### src/rtl/right_shift_seq.sv
// Iterative log-stage right shifter with valid/ready handshakes.
// Each clock resolves one bit of the shift amount, LSB first, so every
// request takes exactly SW shift cycles whatever the amount.
module right_shift_seq #(
    parameter  int unsigned width = 8,
    localparam int unsigned SW    = $clog2(width)
) (
    input  logic             clk,
    input  logic             rst,
    input  logic             i_valid,
    output logic             i_ready,
    input  logic [width-1:0] i_bits,
    input  logic [SW-1:0]    i_shift,
    input  logic             i_arith,
    output logic             o_valid,
    input  logic             o_ready,
    output logic [width-1:0] o_bits
);

    localparam int unsigned EXT_W = 2 * width;

    typedef enum logic [1:0] {
        IDLE  = 2'd0,
        SHIFT = 2'd1,
        DONE  = 2'd2
    } state_t;

    state_t             state_r, state_nxt;
    logic [width-1:0]   data_r, data_nxt;
    logic [SW-1:0]      shift_r, shift_nxt;
    logic [SW-1:0]      stage_r, stage_nxt;
    logic               fill_r, fill_nxt;
    logic               ready_r, ready_nxt;
    logic               valid_r, valid_nxt;
    logic [EXT_W-1:0]   ext_shifted;

    // State and datapath registers; outputs are flops, never input-derived.
    always_ff @(posedge clk or posedge rst) begin
        if (rst) begin
            state_r <= IDLE;
            data_r  <= '0;
            shift_r <= '0;
            stage_r <= '0;
            fill_r  <= 1'b0;
            ready_r <= 1'b1;
            valid_r <= 1'b0;
        end else begin
            state_r <= state_nxt;
            data_r  <= data_nxt;
            shift_r <= shift_nxt;
            stage_r <= stage_nxt;
            fill_r  <= fill_nxt;
            ready_r <= ready_nxt;
            valid_r <= valid_nxt;
        end
    end

    // Next-state, datapath update and registered-output decode.
    always_comb begin
        state_nxt   = state_r;
        data_nxt    = data_r;
        shift_nxt   = shift_r;
        stage_nxt   = stage_r;
        fill_nxt    = fill_r;
        // Fill bits sit above the data so a right shift pulls them in.
        ext_shifted = {{width{fill_r}}, data_r} >> (EXT_W'(1) << stage_r);

        case (state_r)
            IDLE: begin
                if (i_valid && ready_r) begin
                    data_nxt  = i_bits;
                    shift_nxt = i_shift;
                    fill_nxt  = i_arith & i_bits[width-1];
                    stage_nxt = '0;
                    state_nxt = SHIFT;
                end
            end
            SHIFT: begin
                if (shift_r[stage_r]) begin
                    data_nxt = ext_shifted[width-1:0];
                end
                if (stage_r == SW'(SW - 1)) begin
                    stage_nxt = '0;
                    state_nxt = DONE;
                end else begin
                    stage_nxt = stage_r + SW'(1);
                end
            end
            DONE: begin
                if (o_ready) begin
                    state_nxt = IDLE;
                end
            end
            default: begin
                state_nxt = IDLE;
            end
        endcase

        ready_nxt = (state_nxt == IDLE);
        valid_nxt = (state_nxt == DONE);
    end

    assign i_ready = ready_r;
    assign o_valid = valid_r;
    assign o_bits  = data_r;

endmodule

### config.mk
export PLATFORM = ihp-sg13g2
export DESIGN_NAME = right_shift_seq
export DESIGN_NICKNAME = d
export VERILOG_FILES = /design/src/rtl/right_shift_seq.sv
export SDC_FILE = /design/constraint.sdc
export NUM_CORES = 1
export LEC_CHECK = 0
export BUFFER_PORTS_ARGS = -buffer_cell sg13g2_buf_2
export CAP_MARGIN = 20
export CORE_UTILIZATION = 40
export DETAILED_ROUTE_END_ITERATION = 8
export PLACE_DENSITY = 0.63
export SYNTH_ARGS = -nofsm -noshare
export SYNTH_HDL_FRONTEND = slang
export SYNTH_SLANG_ARGS = --single-unit
### constraint.sdc
create_clock -name clk -period 2.62 [get_ports clk]
set_input_delay 0.262 -clock clk [delete_from_list [all_inputs] [get_ports clk]]
set_output_delay 0.262 -clock clk [all_outputs]
set_load 0.02 [all_outputs]
==> Word-level counts from Yosys, hierarchy flattened <==
Cells that the tools add are included.
{ "op_classes": {"addsub": 1, "mul": 0, "n_div": 0, "magnitude_cmp": 1, "eq_ne": 6, "shifts": 2, "mux": 12, "bitwise": 1, "n_reduce_logical": 7} }
{ "op_table": {"columns": ["cell", "count"], "rows": [
  ["8-bit two-way mux", 2],
  ["8-bit case mux with 2 select lines", 1],
  ["1-bit by 3-bit left shift with 16-bit output (first input constant)", 1],
  ["16-bit by 16-bit right shift with 8-bit output", 1],
  ["2-bit two-way mux", 3],
  ["3-bit two-way mux", 2],
  ["2-bit case mux with 3 select lines", 1],
  ["3-bit case mux with 2 select lines", 1],
  ["2-bit == test (second input constant)", 2],
  ["2-bit logical NOT", 2],
  ["2-bit != test (second input constant)", 2],
  ["2-bit AND reduction", 2],
  ["3-bit by 1-bit adder with 3-bit output (second input constant)", 1],
  ["3-bit by 2-bit == test with 1-bit output (second input constant)", 1],
  ["3-bit less-than comparator (second input constant)", 1],
  ["3-bit AND reduction", 1],
  ["1-bit binary-select mux with 2-bit select", 1],
  ["2-bit by 1-bit == test with 1-bit output (second input constant)", 1],
  ["2-bit nonzero test", 1],
  ["1-bit AND", 1],
  ["1-bit logical AND", 1],
  ["1-bit two-way mux", 1]
]} }
{ "totals": {"regBits": 19, "latchBits": 0, "ramBits": 0, "rom_bits": 0, "in_bits": 16, "output_inout_bits": 10, "wordCells": 37, "n_memories": 0} }

==> Depth between registers and ports, before layout <==
Gate-level depths: netlist of the first run.
{ "logic_depth": {"ltp_word": 4, "ltp_mapped": 6, "mapped_depth_nobuf": 4} }

==> Worst setup path before layout of the first run <==
Ideal clock, no wire load.
{ "synth_path": {"path_kind": "flip-flop to flip-flop", "start": "reg stage_r[0]", "end": "reg data_r[6], in the netlist o_bits[6]", "t_arrival_ns": 0.839, "t_required_ns": 2.498, "setup_slack_ns": 1.659, "stages_incl_launch_ff": 5, "path_buffers": 0, "synth_period_minus_slack_ns": 0.961, "cell_sequence": "dfrbpq_1 -> mux2_1 -> mux2_2 -> a21oi_2 -> mux2_1"} }
{ "synth_between": {"elab_chain_cells": 4} }
{ "synth_lines": {"columns": ["element", "line_no", "source"], "rows": [
  ["start, declared", "31", "logic [SW-1:0] stage_r, stage_nxt;"],
  ["start signal, assigned", "51", "stage_r <= stage_nxt;"],
  ["1-bit by 3-bit left shift with 16-bit output / 1-bit binary-select mux with 2-bit select (equally long branches)", "66, 79", null],
  ["16-bit by 16-bit right shift with 8-bit output / 1-bit two-way mux (equally long branches)", "66, 79", null],
  ["8-bit two-way mux / 2-bit != test (equally long branches)", null, null],
  ["8-bit case mux with 2 select lines / 3-bit AND reduction (equally long branches)", null, null],
  ["end signal, assigned", "49", "data_r <= data_nxt;"],
  ["end, declared", "29", "logic [width-1:0] data_r, data_nxt;"]
]} }
Several ways; a longest one is shown, not always the timed one. The select of a mux whose other input is x is not followed.
A chain may end at the register's enable or synchronous reset.

==> Final worst setup path of the first run <==
{ "layout_path": {"start": "reg stage_r[0]", "end": "reg data_r[4], in the netlist o_bits[4]"} }
Same word-level chain as after synthesis.

==> results of run 1 <==
[synth_stat cells (2+ instances only)]
master | count | share of area (%)
a21o_1 | 8 | 5.1
a21oi_1 | 2 | 0.91
a22oi_1 | 4 | 2.2
and3_1 | 3 | 1.9
buf_1 | 2 | 0.73
buf_2 | 3 | 1.4
dfrbpq_1 | 18 | 44
inv_1 | 12 | 3.3
mux2_1 | 7 | 6.4
mux2_2 | 4 | 4.0
mux4_1 | 4 | 7.6
nand2_1 | 7 | 2.5
nand2b_1 | 7 | 3.2
nand3_1 | 3 | 1.4
nor2_1 | 3 | 1.1
nor2b_1 | 5 | 2.3
nor3_1 | 2 | 0.91
nor4_1 | 4 | 2.2
o21ai_1 | 5 | 2.3
[critical path, stage by stage, from the launching register on]
cell and delay [ps]:
dfrbpq_1 290, mux2_1 210, mux2_2 180, a21oi_2 180
mux2_1 200
[cell families (layout without fill, tap and decap cells)]
group | count (synthesis) | after routing | synth area share, %
simple gates | 41 | 41 | 19.8
compound gates | 21 | 21 | 11.9
flops | 18 | 18 | 44.2
buf+inv | 18 | 53 | 6.09
mux | 15 | 15 | 18.0
[per-stage QoR]
stage / worst slack, ps / total power [mW]
after floorplan: 1660 / 1.11
after global placement: 1480 / 1.27
after detailed placement: 1430 / 1.28
after CTS: 1460 / 1.42
after global routing: 1360 / 1.50
final: 1440 / 1.41
[path summary, 6_finish.rpt]
kind | endpoint | slack (ps) | cells after the start
max in group asynchronous | i_ready | 1970 | 3
max | o_bits[4] | 1440 | 4
min reg2reg | stage_r[1] | 340 | 2
max reg2reg | o_bits[4] | 1440 | 4
min in group asynchronous | shift_r[1] | 330 | 2
min | fill_r | 250 | 3
[area by class of cell]
cell class                 count  area (um2)
clock buffer                   5        72.6
clock inverter                 2        10.9
fill                         290        2450
inverter                      12        65.3
multi-input combinational     77         992
sequential                    18         882
timing repair buffer          34         292
[sequential cells by signal, indices dropped and copies added (netlist names)]
signal,cells
o_bits,8
i_ready,1
stage_r,3
fill_r,1
shift_r,3
state_r,2
[power groups by stage]
stage	Sequential [mW]	Clock (mW)	Combinational [mW]
after detailed placement	0.658	0	0.626
after floorplan	0.646	0	0.464
after global routing	0.674	0.151	0.680
after CTS	0.656	0.138	0.622
after global placement	0.655	0	0.610
final	0.657	0.136	0.622
[routing by layer]
layer | track usage [%] | routed length [um] | vias up
Metal5 | 0 | 0 | -
Metal4 | 0 | 157 | 0
Metal3 | 8.91 | 1940 | 39
Metal2 | 14.0 | 2100 | 466
Metal1 | - | - | 485
==> metrics.txt, run 1 <==
via/cell ratio=6.69; Rel. slew slack=86.3%; Max-Cap Viols=0; sequential-to-total area share from yosys stat=44.2%; Tcrit/Tclk final=45.0%; Die Area=0.0112 mm2; Critical Path AT=1240 ps; crit path launch type=register; status=finished, final reports clean; RSZ-0062 raised after global routing=false; Initial Util=41.9%; n_taps=0; HP Start=i_arith; clock power share=9.6%; n_diodes=0; largest net degree at the start of global routing=9; YS warnings=1; Avg Synthesized Cell Area=17.7 um2; # Post-CTS Setup Buffers=0; utilization after layout=48.6%; worst r2r src=stage_r[0]; final instance area=0.00232 mm2; WL/cell=28.3 um; share of power burned in registers=46.5%; post-synthesis cell area=0.00200 mm2; later-pin clock latency in the skew report=180 ps; power share of the combinational group=43.9%; post-synthesis to final-layout area growth=16.0%; Worst-path clk slew=40 ps; Clock Path Buffers=2; CP startpoint=stage_r[0]; placed cells=141; Final #Nets=164; DRT Pass-1 Iters=4; maximum VDD drop=3.98 mV; layout cell share with drive strength beyond 1=25.7%; max-fanout violation count=0; Post-route DRC=0; post-synthesis cell type count=29; vias in the first global route=980; htree depth=2; worst path required time=2680 ps; Die Wd=106 um; total CTS buffers=5; GRT Util Overall=5.58%; clk sink count=18; Main synth FF type=dfrbpq_1; root buf cell=buf_4; leakage=163 nW; Internal=0.957 mW; initial antenna violation count=0; Starting DRT DRC Count=45; IO Pins=26; most frequent cells in the layout=buf_2, dfrbpq_1, inv_1; # hold bufs at CTS=0; Final Critical Period=1180 ps; total grt overflow=0; FMAX=0.849 GHz; switching pwr=0.457 mW; PwrDens=611 mW/mm2; FP Rows=18; worst hold path type=input pin to register; crit end category=register; post-CTS sizing=0; Placer Congestion=0.512; final setup TNS=0 ps; I/O Buffers=25; Net Sw Frac=32.3%; CP max FO=8; chip height=106 um; routed vias=990; Cell Count, Final, Fillers Out=148; WL final=4190 um; CTS tree=done; Post-DP HPWL=3470 um; Fin Hold WS=253 ps; clk_skew=4.00 ps; core area=0.00477 mm2; Crit Path Category=register to register; worst slew pin tran=343 ps; syn_nets=129; final setup fails=0; Detail Route Antenna Nets=0; global-route wire length before repair=6620 um; Placement Cell Area=0.00223 mm2; commonest non-fill, non-tap cell in the layout=buf_2; count of final max-slew check failures=0; synthesized flop and latch total=18; Final Hold Viols=0; Post-Synthesis Cells=113
Note: power is estimated with default switching activity, not from simulation.
==> run 2: changes to the inputs <==
clock period = 1.2 ns   (was 2.62 ns; I/O delays follow)
==> run 2 against run 1 <==
Against the previous run: combinational power rose by 130%; power rose by 120%; clock skew barely moved; clock power rose by 120%; final cell count rose by 3.4%; critical path type unchanged; largest power group unchanged; highest routed layer unchanged.
==> metrics.txt, run 2 (synthesized netlist as in run 1, its figures left out) <==
switching pwr=0.994 mW; Fin Hold WS=97.9 ps; Worst-path clk slew=40 ps; n_taps=0; DRT Pass-1 Iters=4; routed vias=955; # hold bufs at CTS=0; power share of the combinational group=45.2%; maximum VDD drop=6.37 mV; root buf cell=buf_4; max-fanout violation count=0; vias in the first global route=1016; GRT Util Overall=5.43%; Final WS setup=101 ps; status=finished, final reports clean; # Post-CTS Setup Buffers=0; Die Wd=106 um; crit path launch type=register; IO Pins=26; post-CTS sizing=0; flop2flop setup slack=100 ps; WL/cell=25.7 um; clk_skew=4.04 ps; worst hold path type=input pin to register; Clock Path Buffers=2; Cell Count, Final, Fillers Out=153; Starting DRT DRC Count=80; hold path cells=3; n_diodes=0; final setup fails=0; WP buf/inv=2; Largest register FFs=8; total CTS buffers=5; PwrDens=1320 mW/mm2; Final Critical Period=1100 ps; core area=0.00477 mm2; global-route wire length before repair=6400 um; leakage=162 nW; worst r2r src=stage_r[0]; Power Total=3.11 mW; total grt overflow=0; FF-to-FF End=o_bits[1]; clk sink count=18; CP Cell Sequence=buf_1 -> inv_1 -> mux4_1 -> nand2_1 -> a22oi_1; placed cells=146; CP max-delay cell=mux4_1; HP Start=i_arith; commonest non-fill, non-tap cell in the layout=buf_2; Post-route DRC=0; Detail Route Antenna Nets=0; Crit path largest cell delay=240 ps; FMAX=0.910 GHz; worst slew pin tran=239 ps; clock power share=9.6%; Max-Cap Viols=0; Final #Nets=169; CTS tree=done; layout cell share with drive strength beyond 1=25.5%; Tcrit/Tclk final=91.5%; Die Area=0.0112 mm2; post-synthesis to final-layout area growth=17.9%; Crit Path Category=register to register; chip height=106 um; count of final max-slew check failures=0; CP startpoint=stage_r[0]; I/O Buffers=25; RSZ-0062 raised after global routing=false; Post-DP HPWL=3180 um; share of power burned in registers=45.2%; Final Hold Viols=0; Placer Congestion=0.495; final setup TNS=0 ps; Initial Util=41.9%; pre-CTS WS=117 ps; via/cell ratio=6.24; most frequent cells in the layout=buf_2, dfrbpq_1, inv_1; Critical Path AT=1160 ps; crit end category=register; worst path required time=1260 ps; Net Sw Frac=32.0%; CP max FO=8; Rel. slew slack=90.5%; worst-case reg-to-reg path depth=5; largest net degree at the start of global routing=9; hold endpoint=fill_r; later-pin clock latency in the skew report=190 ps; FP Rows=18; WL final=3940 um; htree depth=2; Internal=2.11 mW; initial antenna violation count=0; crit-path leading delay family=buffers and inverters
## run 2: changes by cell type in the layout (fill, tap and decap cells not counted)
cell,delta
buf_1,+4
buf_2,+1
## run 2: worst max path at each step
stage                end  slack [ps]  cells past startpoint
4_1_cts        o_bits[4]         100                      4
3_3_place_gp   o_bits[7]         140                      4
6_report       o_bits[1]         100                      5
5_1_grt        o_bits[0]          10                      5
3_5_place_dp   o_bits[4]         120                      4
2_1_floorplan  o_bits[6]         240                      4
## run 2: per-layer routing
metal   up-vias  GRT usage [%]  wire length, um
Metal5        -              0                0
Metal4        0              0               52
Metal3       14           9.07             1820
Metal2      442           13.1             2060
Metal1      499              -                -
## run 2: area by class of cell
type                       instances  area, um2
sequential                        18        882
inverter                          12       65.3
clock buffer                       5       72.6
fill                             284       2410
clock inverter                     2       10.9
multi-input combinational         77        992
timing repair buffer              39        330
## run 2: through the flow
stage	instance area (um2)	util, %
2_1_floorplan	2000	-
4_1_cts	2350	49.4
6_report	2350	49.4
5_1_grt	2350	49.4
3_3_place_gp	2270	47.6
3_5_place_dp	2270	47.6
## run 2: power by group through the flow
stage	clock, mW	combinational [mW]	sequential (mW)
after floorplan	0	1.01	1.41
after global placement	0	1.38	1.40
after global routing	0.330	1.54	1.44
final	0.299	1.40	1.40
after CTS	0.304	1.40	1.41
after detailed placement	0	1.40	1.42
## run 2: worst register-to-register path, stage by stage (launching register included)
cell and delay (ps):
dfrbpq_1 200, buf_1 230, inv_1 170, mux4_1 240
nand2_1 50, a22oi_1 80
==> run 3: changes to the inputs <==
CTS_CLUSTER_DIAMETER = 60   (was default)
REMOVE_ABC_BUFFERS = 1   (was default)
SLEW_MARGIN = 10   (was default)
==> run 3 against run 2 <==
Against the previous run: largest cell class unchanged; setup slack improved by 1.7 ps; sequential share of layout area rose by 0.12 points; global-route usage barely moved; register-to-register slack barely moved; clock power rose by 2%; sequential power barely moved; cell area fell by 0.31%; maximum frequency rose by 0.16%; final cell count fell by 0.65%; routed wire length fell by 0.36%; critical path type unchanged; non-clock buffer count fell by 1; via count fell by 1.5%.
==> metrics.txt, run 3 (synthesized netlist as in run 1, its figures left out) <==
Final Critical Period=1100 ps; post-synthesis to final-layout area growth=17.5%; FP Rows=18; later-pin clock latency in the skew report=190 ps; final setup TNS=0 ps; routed vias=941; worst r2r src=stage_r[0]; core area=0.00477 mm2; Post-DP HPWL=3150 um; initial antenna violation count=0; Final WS setup=103 ps; count of final max-slew check failures=0; post-CTS sizing=0; worst path required time=1270 ps; status=finished, final reports clean; Clock Path Buffers=2; Worst-path clk slew=40 ps; n_diodes=0; FF-to-FF End=o_bits[6]; Starting DRT DRC Count=54; Post-route DRC=0; clk_skew=5.49 ps; utilization after layout=49.2%; worst-case reg-to-reg path depth=4; Detail Route Antenna Nets=0; most frequent cells in the layout=buf_2, dfrbpq_1, inv_1; final setup fails=0; max-fanout violation count=0; Die Area=0.0112 mm2; CP startpoint=stage_r[0]; crit path launch type=register; layout cell share with drive strength beyond 1=25.7%; final instance area=0.00235 mm2; vias in the first global route=1038; Crit Path Category=register to register; IO Pins=26; GRT Util Overall=5.46%; leakage=164 nW; Power Total=3.10 mW; DRT Pass-1 Iters=4; largest net degree at the start of global routing=9; Placement Cell Area=0.00226 mm2; Rel. slew slack=91.4%; Final Hold Viols=0; clk sink count=18; placed cells=145; via/cell ratio=6.19; WL/cell=25.8 um; chip height=106 um; Placer Congestion=0.490; pre-CTS WS=102 ps; total CTS buffers=5; CTS tree=done; WL final=3920 um; Filler Cell Count=280; RSZ-0062 raised after global routing=false; Max-Cap Viols=0; maximum VDD drop=15.3 mV; crit end category=register; root buf cell=buf_4; Cell Count, Final, Fillers Out=152; n_taps=0; PwrDens=1320 mW/mm2; global-route wire length before repair=6520 um; Initial Util=41.9%; Die Wd=106 um; flop2flop setup slack=100 ps; CP max FO=7; Tcrit/Tclk final=91.4%; I/O Buffers=25; # hold bufs at CTS=0; Fin Hold WS=90.6 ps; worst hold path type=input pin to register; FMAX=0.912 GHz; commonest non-fill, non-tap cell in the layout=buf_2; Final #Nets=168; htree depth=2; last element of the critical path=o_bits[6]; # Post-CTS Setup Buffers=0; Largest register FFs=8; Critical Path AT=1170 ps; worst slew pin tran=216 ps; total grt overflow=0
## run 3: changes by cell type in the layout (fill, tap and decap cells not counted)
cell,previous run,this run
buf_1,13,12
## run 3: final cells by class
cell class,count,area [um2],share of cell area [%]
multi-input cells,77,992,42.3
repair buffers,38,323,13.8
inverters,12,65.3,2.78
clock buffers,5,72.6,3.09
flip-flops and latches,18,882,37.6
clock inverters,2,10.9,0.464
## run 3: worst max-delay path: stages, from the launching register on
cell	delay (ps)
dfrbpq_1	210
mux2_1	170
mux2_2	190
a21oi_2	210
mux2_1	210
## run 3: worst min-delay path by stage
stage / from / endpoint / slack [ps] / cells past startpoint
finish: i_arith / fill_r / 90 / 3
floorplan: i_arith / fill_r / 220 / 2
global route: i_arith / fill_r / 90 / 3
detailed placement: i_arith / fill_r / 290 / 3
CTS: i_arith / fill_r / 90 / 3
global placement: i_arith / fill_r / 290 / 3
## run 3: report_power, final
| part | internal (mW) | switching, mW |
|---|---|---|
| Clock | 0.158 | 0.147 |
| Sequential | 1.22 | 0.189 |
| Combinational | 0.732 | 0.655 |
| Total | 2.11 | 0.990 |
## run 3: routing by layer
metal	wire [um]	global-route usage, %
Metal2	1970	13.6
Metal3	1850	8.84
Metal4	95	0
Metal5	7	0
